===== config.mk =====
export PLATFORM = ihp-sg13g2
export DESIGN_NAME = mips_multicycle_ctrl_flat
export DESIGN_NICKNAME = d
export VERILOG_FILES = /design/src/rtl/mips_multicycle_ctrl_if.sv /design/src/rtl/mips_multicycle_ctrl.sv /design/src/flat_wrapper.sv
export SDC_FILE = /design/constraint.sdc
export NUM_CORES = 1
export LEC_CHECK = 0
export BUFFER_PORTS_ARGS = -buffer_cell sg13g2_buf_2
export CAP_MARGIN = 20
export CORE_AREA = 20 20 103 106
export CTS_BUF_LIST = sg13g2_buf_16
export CTS_CLUSTER_DIAMETER = 80
export CTS_CLUSTER_SIZE = 6
export DETAILED_ROUTE_END_ITERATION = 8
export DIE_AREA = 0 0 123 126
export PLACE_DENSITY_LB_ADDON = 0.05
export SYNTH_ARGS = -nofsm -noshare
export SYNTH_HDL_FRONTEND = slang
export SYNTH_SLANG_ARGS = --single-unit

===== constraint.sdc =====
create_clock -name clk -period 2.7 [get_ports clk]
set_input_delay 0.675 -clock clk [delete_from_list [all_inputs] [get_ports clk]]
set_output_delay 0.675 -clock clk [all_outputs]
set_load 0.02 [all_outputs]

===== src/rtl/mips_multicycle_ctrl_if.sv =====
// Control bundle between the multi-cycle MIPS main controller and its datapath.
// The controller drives the datapath strobes and mux selects. The datapath returns the opcode, zero flag and memory ready.
interface mips_multicycle_ctrl_if;
    logic [5:0] op;
    logic       zero;
    logic       memready;

    logic       pcen;
    logic       memwrite;
    logic       irwrite;
    logic       regwrite;
    logic       alusrca;
    logic [1:0] alusrcb;
    logic       iord;
    logic       memtoreg;
    logic       regdst;
    logic [1:0] pcsrc;
    logic [1:0] aluop;
    logic       illegal_op;
    logic       mem_timeout;
    logic [3:0] state_o;

    modport master (
        input  op, zero, memready,
        output pcen, memwrite, irwrite, regwrite, alusrca, alusrcb, iord,
               memtoreg, regdst, pcsrc, aluop, illegal_op, mem_timeout, state_o
    );

    modport slave (
        output op, zero, memready,
        input  pcen, memwrite, irwrite, regwrite, alusrca, alusrcb, iord,
               memtoreg, regdst, pcsrc, aluop, illegal_op, mem_timeout, state_o
    );
endinterface


===== src/rtl/mips_multicycle_ctrl.sv =====
// Main sequencing FSM for the multi-cycle MIPS datapath.
// It includes a memready wait watchdog that abandons a stalled access and returns to FETCH.
module mips_multicycle_ctrl #(
    parameter int WAIT_LIMIT = 16,
    parameter int CNT_W      = 8
) (
    input logic                   clk,
    input logic                   reset,
    mips_multicycle_ctrl_if.master bus
);

    localparam logic [3:0] S_FETCH  = 4'd0;
    localparam logic [3:0] S_DECODE = 4'd1;
    localparam logic [3:0] S_MEMADR = 4'd2;
    localparam logic [3:0] S_MEMRD  = 4'd3;
    localparam logic [3:0] S_MEMWB  = 4'd4;
    localparam logic [3:0] S_MEMWR  = 4'd5;
    localparam logic [3:0] S_EXEC   = 4'd6;
    localparam logic [3:0] S_ALUWB  = 4'd7;
    localparam logic [3:0] S_BRANCH = 4'd8;
    localparam logic [3:0] S_ADDIEX = 4'd9;
    localparam logic [3:0] S_ADDIWB = 4'd10;
    localparam logic [3:0] S_JUMP   = 4'd11;

    localparam logic [5:0] OP_RTYPE = 6'b000000;
    localparam logic [5:0] OP_LW    = 6'b100011;
    localparam logic [5:0] OP_SW    = 6'b101011;
    localparam logic [5:0] OP_BEQ   = 6'b000100;
    localparam logic [5:0] OP_ADDI  = 6'b001000;
    localparam logic [5:0] OP_J     = 6'b000010;

    localparam logic [CNT_W-1:0] LIMIT_M1 = CNT_W'(WAIT_LIMIT - 1);

    logic [3:0]       state_q, state_d;
    logic [CNT_W-1:0] cnt_q, cnt_d;
    logic             waiting;
    logic             limit_hit;

    assign waiting   = (state_q == S_FETCH) || (state_q == S_MEMRD) || (state_q == S_MEMWR);
    // A same-cycle memready takes priority over the watchdog expiry.
    assign limit_hit = waiting && !bus.memready && (cnt_q == LIMIT_M1);

    always_comb begin
        state_d = state_q;
        unique case (state_q)
            S_FETCH:  if (bus.memready) state_d = S_DECODE;
            S_DECODE: begin
                unique case (bus.op)
                    OP_LW, OP_SW: state_d = S_MEMADR;
                    OP_RTYPE:     state_d = S_EXEC;
                    OP_BEQ:       state_d = S_BRANCH;
                    OP_ADDI:      state_d = S_ADDIEX;
                    OP_J:         state_d = S_JUMP;
                    default:      state_d = S_FETCH;
                endcase
            end
            S_MEMADR: begin
                if (bus.op == OP_LW)      state_d = S_MEMRD;
                else if (bus.op == OP_SW) state_d = S_MEMWR;
                else                      state_d = S_FETCH;
            end
            S_MEMRD:  if (bus.memready) state_d = S_MEMWB;
            S_MEMWB:  state_d = S_FETCH;
            S_MEMWR:  if (bus.memready) state_d = S_FETCH;
            S_EXEC:   state_d = S_ALUWB;
            S_ALUWB:  state_d = S_FETCH;
            S_BRANCH: state_d = S_FETCH;
            S_ADDIEX: state_d = S_ADDIWB;
            S_ADDIWB: state_d = S_FETCH;
            S_JUMP:   state_d = S_FETCH;
            default:  state_d = S_FETCH;
        endcase
        if (limit_hit) state_d = S_FETCH;
    end

    // A timeout in FETCH keeps the state unchanged, so it clears the counter explicitly.
    always_comb begin
        cnt_d = cnt_q;
        if ((state_d != state_q) || limit_hit) cnt_d = '0;
        else if (waiting && !bus.memready)     cnt_d = cnt_q + CNT_W'(1);
    end

    always_ff @(posedge clk or negedge reset) begin
        if (!reset) begin
            state_q <= S_FETCH;
            cnt_q   <= '0;
        end else begin
            state_q <= state_d;
            cnt_q   <= cnt_d;
        end
    end

    logic pcwrite_raw, branch_raw, memwrite_raw, irwrite_raw, regwrite_raw, illegal_raw;
    logic en_ok;

    always_comb begin
        pcwrite_raw  = 1'b0;
        branch_raw   = 1'b0;
        memwrite_raw = 1'b0;
        irwrite_raw  = 1'b0;
        regwrite_raw = 1'b0;
        illegal_raw  = 1'b0;
        bus.alusrca  = 1'b0;
        bus.alusrcb  = 2'b00;
        bus.iord     = 1'b0;
        bus.memtoreg = 1'b0;
        bus.regdst   = 1'b0;
        bus.pcsrc    = 2'b00;
        bus.aluop    = 2'b00;
        unique case (state_q)
            S_FETCH: begin
                bus.alusrcb = 2'b01;
                irwrite_raw = bus.memready;
                pcwrite_raw = bus.memready;
            end
            S_DECODE: begin
                bus.alusrcb = 2'b11;
                illegal_raw = !(bus.op inside {OP_LW, OP_SW, OP_RTYPE, OP_BEQ, OP_ADDI, OP_J});
            end
            S_MEMADR, S_ADDIEX: begin
                bus.alusrca = 1'b1;
                bus.alusrcb = 2'b10;
            end
            S_MEMRD:  bus.iord = 1'b1;
            S_MEMWB: begin
                bus.memtoreg = 1'b1;
                regwrite_raw = 1'b1;
            end
            S_MEMWR: begin
                bus.iord     = 1'b1;
                memwrite_raw = 1'b1;
            end
            S_EXEC: begin
                bus.alusrca = 1'b1;
                bus.aluop   = 2'b10;
            end
            S_ALUWB: begin
                bus.regdst   = 1'b1;
                regwrite_raw = 1'b1;
            end
            S_BRANCH: begin
                bus.alusrca = 1'b1;
                bus.aluop   = 2'b01;
                bus.pcsrc   = 2'b01;
                branch_raw  = 1'b1;
            end
            S_ADDIWB: regwrite_raw = 1'b1;
            S_JUMP: begin
                bus.pcsrc   = 2'b10;
                pcwrite_raw = 1'b1;
            end
            default: ;
        endcase
    end

    // Strobes are forced low while in reset and on the watchdog expiry cycle.
    assign en_ok           = reset && !limit_hit;
    assign bus.pcen        = en_ok && (pcwrite_raw || (branch_raw && bus.zero));
    assign bus.memwrite    = en_ok && memwrite_raw;
    assign bus.irwrite     = en_ok && irwrite_raw;
    assign bus.regwrite    = en_ok && regwrite_raw;
    assign bus.illegal_op  = reset && illegal_raw;
    assign bus.mem_timeout = reset && limit_hit;
    assign bus.state_o     = state_q;

endmodule


===== src/flat_wrapper.sv =====
// flat-port wrapper written by rule: the top's interface ports become plain ports
module mips_multicycle_ctrl_flat 
#(
    parameter int WAIT_LIMIT = 16,
    parameter int CNT_W      = 8
)
  (clk, reset, bus_op, bus_zero, bus_memready, bus_pcen, bus_memwrite, bus_irwrite, bus_regwrite, bus_alusrca, bus_alusrcb, bus_iord, bus_memtoreg, bus_regdst, bus_pcsrc, bus_aluop, bus_illegal_op, bus_mem_timeout, bus_state_o);
  mips_multicycle_ctrl_if bus_i ();
  input logic clk;
  input logic reset;
  input wire logic [$bits(bus_i.op)-1:0] bus_op;
  input wire logic [$bits(bus_i.zero)-1:0] bus_zero;
  input wire logic [$bits(bus_i.memready)-1:0] bus_memready;
  output wire logic [$bits(bus_i.pcen)-1:0] bus_pcen;
  output wire logic [$bits(bus_i.memwrite)-1:0] bus_memwrite;
  output wire logic [$bits(bus_i.irwrite)-1:0] bus_irwrite;
  output wire logic [$bits(bus_i.regwrite)-1:0] bus_regwrite;
  output wire logic [$bits(bus_i.alusrca)-1:0] bus_alusrca;
  output wire logic [$bits(bus_i.alusrcb)-1:0] bus_alusrcb;
  output wire logic [$bits(bus_i.iord)-1:0] bus_iord;
  output wire logic [$bits(bus_i.memtoreg)-1:0] bus_memtoreg;
  output wire logic [$bits(bus_i.regdst)-1:0] bus_regdst;
  output wire logic [$bits(bus_i.pcsrc)-1:0] bus_pcsrc;
  output wire logic [$bits(bus_i.aluop)-1:0] bus_aluop;
  output wire logic [$bits(bus_i.illegal_op)-1:0] bus_illegal_op;
  output wire logic [$bits(bus_i.mem_timeout)-1:0] bus_mem_timeout;
  output wire logic [$bits(bus_i.state_o)-1:0] bus_state_o;
  assign bus_i.op = bus_op;
  assign bus_i.zero = bus_zero;
  assign bus_i.memready = bus_memready;
  assign bus_pcen = bus_i.pcen;
  assign bus_memwrite = bus_i.memwrite;
  assign bus_irwrite = bus_i.irwrite;
  assign bus_regwrite = bus_i.regwrite;
  assign bus_alusrca = bus_i.alusrca;
  assign bus_alusrcb = bus_i.alusrcb;
  assign bus_iord = bus_i.iord;
  assign bus_memtoreg = bus_i.memtoreg;
  assign bus_regdst = bus_i.regdst;
  assign bus_pcsrc = bus_i.pcsrc;
  assign bus_aluop = bus_i.aluop;
  assign bus_illegal_op = bus_i.illegal_op;
  assign bus_mem_timeout = bus_i.mem_timeout;
  assign bus_state_o = bus_i.state_o;
  mips_multicycle_ctrl #(.WAIT_LIMIT(WAIT_LIMIT), .CNT_W(CNT_W)) u_core (.clk(clk), .reset(reset), .bus(bus_i));
endmodule

==> out/summary.txt, run 1 <==
Metal4 Routed Length - 3 um
Initial Util - 0.291
Yosys reg bits - 12
Row Count - 22
Vias/cell - 6.08
DR vias - 1,118
internal power - 0.569 mW
Seq pwr share - 0.337
FILL cells - 485
routed length on Metal2 - 2.77 mm
most common flop cell mapped by yosys - dfrbpq_1
worst endpoint required time - 2.03 ns
CP max-delay cell - nand3_1
largest area contributor in the netlist - dfrbpq_1
leakage - 288 nW
ANT nets after route - 0
Resize count post-CTS - 0
hold crit path type - reg -> reg
CTS root buffer - buf_16
synthesized cell area - 2000 um2
NetSw - 0.320 mW
Setup Skew - 0.00106 ns
Area contributors post-synth - dfrbpq_1 (29%), o21ai_1 (10%), a21oi_1 (7.3%)
core box area - 6870 um2
Num CTS Buffers - 3
Port-buffer cells - 29
clock buffer depth - 2
Max rail drop VDD - 0.00262 V
MaxCap Viol Count - 0
DIE WIDTH - 123 um
RSZ-0062 raised after global routing - no
Final Max Slew Viols - 0
tapcell count - 0
Ports - 30
H-tree depth - 1
first-pass iteration count of the detailed router - 4
Register-to-Register Path Depth - 8
Avg Inst Size Synth - 13.1 um2
final wirelength - 4.83 mm
Die Y - 126 um
Largest stage delay, worst path - 0.18 ns
Skew-Pair Late Insertion Delay - 0.12 ns
die area - 15,500 um2
CP Capture Type - primary output
largest net degree at the start of global routing - 9
GRT Residual Overflow - 0
highest metal used - Metal4
P&R area growth vs syn - 17.0%
most frequent cells after synthesis - o21ai_1 (22), nor2_1 (19), a21oi_1 (16), nor3_1 (14), dfrbpq_1 (12)
clk slew on worst S/H paths - 0.02 ns
Comb power frac - 0.424
Netlist cell types - 31
worst-path cell chain - buf_2 -> nor2_1 -> nand3_1 -> nor2_1 -> and2_1 -> buf_2
Power Density - 381 nW/um2
Hold-fix buffers, CTS - 0
Slew HR - 0.835
Max Clock Freq - 470 MHz
fin nets - 196
clock network power share - 0.239
critical path type - in -> out
Worst Setup Start Kind - input pin
Crit Path Max Fanout - 6
Setup TNS - 0 ns
hpwl dp - 3.94 mm
most frequent cell after synthesis - o21ai_1
Hold Vio Cnt, Final - 0
register area - 588 um2
minimum clock period - 2.13 ns
# clock sinks - 12
antenna cells - 0
setup bufs post-CTS - 0
Critical Path AT - 1.45 ns
number of synthesis warnings - 1
GRT Util Overall - 0.0426
post-synth top area share - 0.295
max-fanout violation count - 0
net count after synthesis - 162
Net Sw Frac - 0.360
GP Congestion - 0.526
Metal3 wire length - 2.06 mm
share of cells above drive strength 1 - 0.212
Tcrit/Tclk final - 0.789
Seq/Total Area, Yosys - 0.295
DR DRC count - 0
global-route wire length before repair - 7.49 mm
drt wl/cell - 26.3 um
initial DRC count - 49
Worst-Margin Slew - 0.414 ns
Cells after Synth - 152
status - finished, final reports clean
Design Power - 0.890 mW
hold path cells - 2
CTS tree - done
multi-input logic area - 1260 um2
Setup violations, final - 0
antenna violations before repair - 0
vias in the first global route - 1,179
## per-stage QoR
step | util | area, um2 | hold slack (ns) | worst slack (ns) | cells
2_1_floorplan | - | 2000 | 0.352 | 0.807 | 152
3_3_place_gp | 0.320 | 2200 | 0.344 | 0.615 | 181
3_5_place_dp | 0.320 | 2200 | 0.351 | 0.553 | 181
4_1_cts | 0.340 | 2340 | 0.358 | 0.545 | 184
5_1_grt | 0.340 | 2340 | 0.367 | 0.471 | 184
6_report | 0.340 | 2340 | 0.349 | 0.571 | 184
## registers in the layout (all words and copies together), names as in the netlist
register and count:
u_core.cnt_q 8, u_core.bus.state_o 4
## critical path, delay by kind of cell
| family | cells | cell delay (ns) |
|---|---|---|
| and+or+nand+nor | 4 | 0.59 |
| buffers and inverters | 2 | 0.19 |
## kinds of logic after synthesis
kind of cell / share of synthesized area
muxes: 0.0182
xor gates and xnor gates: 0.0655
AOI/OAI and AO/OA: 0.205
buffers and inverters: 0.0764
DFF: 0.295
and+or+nand+nor: 0.340
## final timing paths
path	startpoint	endpoint	slack, ns
setup / recovery	bus_memready	bus_mem_timeout	0.57
hold / removal	u_core.bus.state_o[3]	u_core.bus.state_o[3]	0.35
setup reg to reg	u_core.bus.state_o[2]	u_core.cnt_q[3]	0.93
hold reg to reg	u_core.bus.state_o[3]	u_core.bus.state_o[3]	0.35
max in group asynchronous	reset	u_core.bus.state_o[1]	1.46
min in group asynchronous	reset	u_core.bus.state_o[3]	0.96
## cell usage in the layout (no fill, tap or decap), drive strengths merged
cell type	synthesis	layout
nor3	14	14
nor2b	3	3
o21ai	22	22
and2	3	3
xor2	6	6
nand3b	1	1
and4	1	1
mux2	2	2
nor2	19	19
nand4	1	1
buf	8	40
a21oi	17	17
nand2b	3	3
nand3	6	6
xnor2	3	3
or3	2	2
a221oi	2	2
nor4	5	5
a22oi	2	2
or2	2	2
and3	2	2
inv	6	6
dfrbpq	12	12
nand2	10	10
## power by group through the flow
stage                     sequential [mW]  clock, mW  combinational [mW]
after floorplan                     0.310          0               0.286
after global placement              0.300          0               0.387
after detailed placement            0.301          0               0.380
after CTS                           0.300      0.215               0.381
after global routing                0.304      0.223               0.413
final                               0.300      0.213               0.377
## metal layers
layer,track usage,up-vias
Metal5,0,-
Metal1,-,615
Metal3,0.0637,2
Metal4,0,0
Metal2,0.114,501
## layout make-up
class | instances | share of cell area
multi-input combinational | 126 | 0.538
sequential | 12 | 0.252
timing repair buffer | 37 | 0.138
clock buffer | 3 | 0.0583
inverter | 6 | 0.0148
(Power assumes the default switching activity.)
==> run 2, diff against run 1 <==
Settings changed: ABC_AREA set to 1, CORE_AREA 20 20 103 106 to 20 20 99 102, DIE_AREA 0 0 123 126 to 0 0 119 122.
Clock period 2.7 ns to 1.9 ns, I/O delays scaled along.
==> out/summary.txt, run 2 <==
status - finished, final reports clean
post-synth top area share - 0.329 (+0.0344)
antenna violations before repair - 0 (unchanged)
ANT nets after route - 0 (unchanged)
first-pass iteration count of the detailed router - 4 (unchanged)
worst-path cell chain - buf_2 -> nor4_1 -> nand3_1 -> nand2_1 -> a21oi_1 -> buf_2
Post-DP Area - 2060 um2 (-6.4%)
largest reg by FF count - u_core.cnt_q
Setup Skew - 0.000378 ns (-0.000685 ns)
final instance area - 2190 um2 (-6.1%)
leading cell type in the layout, fill and taps excluded - nand2_1
Tcrit/Tclk final - 0.855
Post-Place Cells - 184 (+1.7%)
DR DRC count - 0 (unchanged)
Port-buffer cells - 29 (unchanged)
CP Capture Type - primary output
RSZ-0062 raised after global routing - no
Max Clock Freq - 616 MHz
setup bufs post-CTS - 0 (unchanged)
largest net degree at the start of global routing - 9 (unchanged)
FILL cells - 420 (-13%)
Final WS setup - 0.276 ns (-0.294 ns)
Setup violations, final - 0 (unchanged)
hold crit path type - reg -> reg
DIE WIDTH - 119 um (-3.3%)
minimum clock period - 1.62 ns
pre-CTS setup slack - 0.244 ns (-0.309 ns)
Die Y - 122 um (-3.2%)
Worst-Margin Slew - 0.318 ns (-0.0966 ns)
most frequent cells after synthesis - nand2_1 (35), inv_1 (19), nand3_1 (17), nor2_1 (16), nor3_1 (14)
CTS tree - done
Largest stage delay, worst path - 0.17 ns (about the same)
tapcell count - 0 (unchanged)
final wirelength - 4.08 mm (-15%)
most frequent cell after synthesis - nand2_1
Finished Layout Cells - 187 (+1.6%)
Setup TNS - 0 ns (unchanged)
number of synthesis warnings - 1 (unchanged)
Crit Path Max Fanout - 4 (-2)
CTS root buffer - buf_16
Initial Util - 0.300 (+0.00961)
Ports - 30 (unchanged)
GRT Util Overall - 0.0419 (-0.000734)
core box area - 5950 um2 (-13%)
Power Density - 381 nW/um2 (about the same)
max-fanout violation count - 0 (unchanged)
Yosys reg bits - 12 (unchanged)
critical path type - in -> out
worst endpoint required time - 1.42 ns (-0.61 ns)
hpwl dp - 3.47 mm (-12%)
max reg flops - 8 (unchanged)
Resize count post-CTS - 0 (unchanged)
DR vias - 1,035 (-7.4%)
global-route wire length before repair - 6.81 mm (-9.0%)
H-tree depth - 1 (unchanged)
GRT Residual Overflow - 0 (unchanged)
Area contributors post-synth - dfrbpq_1 (33%), nand2_1 (14%), nand3_1 (8.6%)
leakage - 241 nW (-16%)
share of cells above drive strength 1 - 0.246 (+0.0340)
Netlist cell types - 19 (-39%)
Row Count - 20 (-9.1%)
Hold-fix buffers, CTS - 0 (unchanged)
Max rail drop VDD - 0.00351 V (+34%)
Critical Path AT - 1.15 ns (-0.30 ns)
synthesized cell area - 1790 um2 (-10%)
Hold Vio Cnt, Final - 0 (unchanged)
grt peak-use layer - Metal2
largest area contributor in the netlist - dfrbpq_1
drt wl/cell - 21.8 um (-17%)
antenna cells - 0 (unchanged)
GR Util Metal2 - 0.105 (-0.00877)
P&R area growth vs syn - 22.7%
Cells after Synth - 154 (+1.3%)
most used cell, CP - buf_2
Num CTS Buffers - 3 (unchanged)
clk slew on worst S/H paths - 0.02 ns (about the same)
Metal4 usage - 0 (unchanged)
GP Congestion - 0.508 (-3.4%)
most common flop cell mapped by yosys - dfrbpq_1
MaxCap Viol Count - 0 (unchanged)
CP max-delay cell - nor4_1
Slew HR - 0.873 (+0.0385)
Skew-Pair Late Insertion Delay - 0.12 ns (about the same)
Seq/Total Area, Yosys - 0.329 (+0.0344)
die area - 14,500 um2 (-6.3%)
GR Util Metal3 - 0.0678 (+0.00409)
Design Power - 0.836 mW (-6.0%)
Avg Inst Size Synth - 11.6 um2 (-12%)
# clock sinks - 12 (unchanged)
Vias/cell - 5.53 (-8.9%)
Worst Setup Start Kind - input pin
Final Max Slew Viols - 0 (unchanged)
vias in the first global route - 1,104 (-6.4%)
most frequent cells in the layout - nand2_1 (35), buf_2 (29), inv_1 (19), nand3_1 (17), nor2_1 (16)
net count after synthesis - 164 (+1.2%)
fin nets - 199 (+1.5%)
initial DRC count - 29 (-41%)
clock buffer depth - 2 (unchanged)
-- run 2: cell types whose count changed after synthesis, sizes merged, moves of 3 or more --
| cell | before | now |
|---|---|---|
| nand2 | 10 | 40 |
| buf | 8 | 1 |
| xor2 | 6 | 2 |
| o21ai | 22 | 0 |
| a21oi | 17 | 4 |
| nor4 | 5 | 1 |
| inv | 6 | 22 |
| nor2 | 19 | 22 |
| nor2b | 3 | 7 |
| xnor2 | 3 | 6 |
| nand3 | 6 | 17 |
-- run 2: where the power goes --
group | internal, mW | switching [mW] | total (mW)
Sequential | 0.381 | 0.0195 | 0.401
Combinational | 0.0529 | 0.0786 | 0.132
Clock | 0.230 | 0.0739 | 0.304
-- run 2: routing by layer --
metal / vias up / wire, um
Metal5: - / 0
Metal4: 0 / 25
Metal3: 2 / 1960
Metal2: 471 / 2100
Metal1: 562 / -
-- run 2: final cells by class --
type                            instances  area [um2]  area share
Clock buffer                            3         136      0.0620
Timing Repair Buffer                   31         278       0.127
Inverter                               22         136      0.0620
Multi-Input combinational cell        119        1060       0.481
Sequential cell                        12         588       0.268
-- run 2: worst paths after layout --
path | from | to | slack (ns) | cells after the start
min in group asynchronous | reset | u_core.bus.state_o[0] | 0.60 | 1
worst min-delay path | u_core.cnt_q[0] | u_core.cnt_q[0] | 0.29 | 1
worst max register to register | u_core.bus.state_o[0] | u_core.cnt_q[2] | 0.48 | 9
worst min register to register | u_core.cnt_q[0] | u_core.cnt_q[0] | 0.29 | 1
max in group asynchronous | reset | u_core.cnt_q[7] | 1.00 | 2
worst max-delay path | bus_memready | bus_pcen | 0.28 | 6
-- run 2: per-stage QoR --
stage | hold WS (ns) | utilization
finish | 0.294 | 0.369
global route | 0.315 | 0.369
CTS | 0.300 | 0.369
detailed placement | 0.292 | 0.346
global placement | 0.295 | 0.346
floorplan | 0.274 | -
-- run 2: cells by family after synthesis --
| kind of cell | after synthesis | synth area share |
|---|---|---|
| and+or+nand+nor | 107 | 0.506 |
| xor gates and xnor gates | 8 | 0.0650 |
| DFF | 12 | 0.329 |
| buffers and inverters | 23 | 0.0802 |
| AOI/OAI and AO/OA | 4 | 0.0203 |
-- run 2: critical path: cells and delay by family --
family / cells / cell delay, ns
and+or+nand+nor: 3 / 0.43
buffers and inverters: 2 / 0.19
AOI/OAI and AO/OA: 1 / 0.06
==> run 3, diff against run 2 <==
Settings changed: ABC_AREA 1 to 0, CORE_AREA 20 20 99 102 to 20 20 103 106, DIE_AREA 0 0 119 122 to 0 0 123 126.
==> out/summary.txt, run 3 (synthesis results as in run 1) <==
hold path cells - 2 (+1)
initial DRC count - 59 (+100%)
Num CTS Buffers - 3 (unchanged)
Power Density - 538 nW/um2 (+41%)
register area - 588 um2 (unchanged)
Vias/cell - 6.25 (+13%)
core box area - 6870 um2 (+15%)
worst endpoint required time - 1.42 ns (about the same)
die area - 15,500 um2 (+6.8%)
drt wl/cell - 25.4 um (+16%)
Setup TNS - 0 ns (unchanged)
first-pass iteration count of the detailed router - 4 (unchanged)
CTS root buffer - buf_16
P&R area growth vs syn - 18.1%
setup bufs post-CTS - 0 (unchanged)
ANT nets after route - 0 (unchanged)
Initial Util - 0.291 (-0.00961)
max-fanout violation count - 0 (unchanged)
hpwl dp - 3.98 mm (+15%)
DIE WIDTH - 123 um (+3.4%)
leakage - 289 nW (+20%)
tapcell count - 0 (unchanged)
DR vias - 1,168 (+13%)
hold crit path type - reg -> reg
Crit path buffers/inverters - 2 (unchanged)
Final WS setup - 0.183 ns (-0.0936 ns)
largest reg by FF count - u_core.cnt_q
DR DRC count - 0 (unchanged)
clk slew on worst S/H paths - 0.02 ns (about the same)
most frequent cells in the layout - buf_2 (29), o21ai_1 (22), nor2_1 (19), a21oi_1 (16), nor3_1 (14)
Setup violations, final - 0 (unchanged)
FILL cells - 474 (+13%)
GP Congestion - 0.526 (+3.4%)
Tcrit/Tclk final - 0.904 (+0.0492)
Ports - 30 (unchanged)
multi-input logic area - 1260 um2 (+19%)
Setup Skew - 0.000288 ns (-0.0000900 ns)
Port-buffer cells - 29 (unchanged)
share of cells above drive strength 1 - 0.209 (-0.0374)
largest net degree at the start of global routing - 9 (unchanged)
family with the most delay on the worst path - simple AND/OR/NAND/NOR gates
Max Clock Freq - 582 MHz (-5.4%)
vias in the first global route - 1,196 (+8.3%)
status - finished, final reports clean
# clock sinks - 12 (unchanged)
global-route wire length before repair - 7.44 mm (+9.2%)
GRT Util Overall - 0.0425 (+0.000669)
MaxCap Viol Count - 0 (unchanged)
Hold Vio Cnt, Final - 0 (unchanged)
fin nets - 199 (unchanged)
GRT Residual Overflow - 0 (unchanged)
pre-CTS setup slack - 0.199 ns (-0.0446 ns)
RSZ-0062 raised after global routing - no
Max rail drop VDD - 0.00393 V (+12%)
minimum clock period - 1.72 ns (+0.0936 ns)
Skew-Pair Late Insertion Delay - 0.12 ns (about the same)
Crit Path Max Fanout - 6 (+2)
final instance area - 2360 um2 (+7.4%)
Worst-Margin Slew - 0.374 ns (+0.0561 ns)
antenna cells - 0 (unchanged)
Register-to-Register Path Depth - 7 (-2)
H-tree depth - 1 (unchanged)
max reg flops - 8 (unchanged)
final wirelength - 4.75 mm (+16%)
antenna violations before repair - 0 (unchanged)
clock buffer depth - 2 (unchanged)
Post-DP Area - 2220 um2 (+7.9%)
Critical Path AT - 1.24 ns (+0.09 ns)
Hold-fix buffers, CTS - 0 (unchanged)
CTS tree - done
Die Y - 126 um (+3.3%)
Levels on crit path - 6 (unchanged)
Final Max Slew Viols - 0 (unchanged)
worst-path cell chain - buf_2 -> nor2_1 -> nand3_1 -> nor2_1 -> and2_1 -> buf_2
CP Capture Type - primary output
Resize count post-CTS - 0 (unchanged)
critical path type - in -> out
hold slack - 0.391 ns (+0.0972 ns)
Largest stage delay, worst path - 0.18 ns (about the same)
leading cell type in the layout, fill and taps excluded - buf_2
Row Count - 22 (+10%)
Slew HR - 0.851 (-0.0224)
Worst Setup Start Kind - input pin
CP max-delay cell - nor2_1
## run 3: cell types whose count changed in the layout (fill, tap and decap cells not counted), moves of 3 or more
cell | before | now
a21oi_1 | 4 | 16
nor4_2 | 0 | 3
o21ai_1 | 0 | 22
xor2_1 | 2 | 6
buf_1 | 2 | 11
nand3_1 | 17 | 6
nand2_2 | 5 | 0
nor2_2 | 6 | 0
nand2_1 | 35 | 10
xnor2_1 | 6 | 3
nor2_1 | 16 | 19
inv_1 | 19 | 5
nor2b_1 | 7 | 3
## run 3: metrics by stage
step | util | instances | power [mW]
after floorplan | - | 152 | 0.847
after global placement | 0.323 | 184 | 0.981
after detailed placement | 0.323 | 184 | 0.971
after CTS | 0.343 | 187 | 1.28
after global routing | 0.343 | 187 | 1.34
final | 0.343 | 187 | 1.27
## run 3: worst paths after layout
check / startpoint / end / slack [ns]
max: bus_memready / bus_mem_timeout / 0.18
min: u_core.bus.state_o[3] / u_core.bus.state_o[3] / 0.39
max reg2reg: u_core.bus.state_o[1] / u_core.cnt_q[1] / 0.40
min reg2reg: u_core.bus.state_o[3] / u_core.bus.state_o[3] / 0.39
max in group asynchronous: reset / u_core.cnt_q[4] / 1.06
min in group asynchronous: reset / u_core.bus.state_o[3] / 0.76
## run 3: final cells by class
type	instances	area share
Clock buffer	3	0.0577
Sequential cell	12	0.249
Multi-Input combinational cell	126	0.533
Inverter	6	0.0146
Timing Repair Buffer	40	0.145
## run 3: metal layers
layer | global-route usage | routed length [um] | share of wire
Metal2 | 0.108 | 2490 | 0.52
Metal3 | 0.0675 | 2190 | 0.46
Metal4 | 0 | 71 | 0.015
Metal5 | 0 | 0 | 0
## run 3: power by group
part | internal, mW | total, mW | switching, mW
registers | 0.400 | 0.431 | 0.0315
clock network | 0.230 | 0.303 | 0.0731
logic | 0.185 | 0.535 | 0.350
## run 3: tightest hold or removal path: cells and delay by family, from the launching register on
family / cells / cell delay [ns]
DFF: 1 / 0.22
and+or+nand+nor: 2 / 0.13
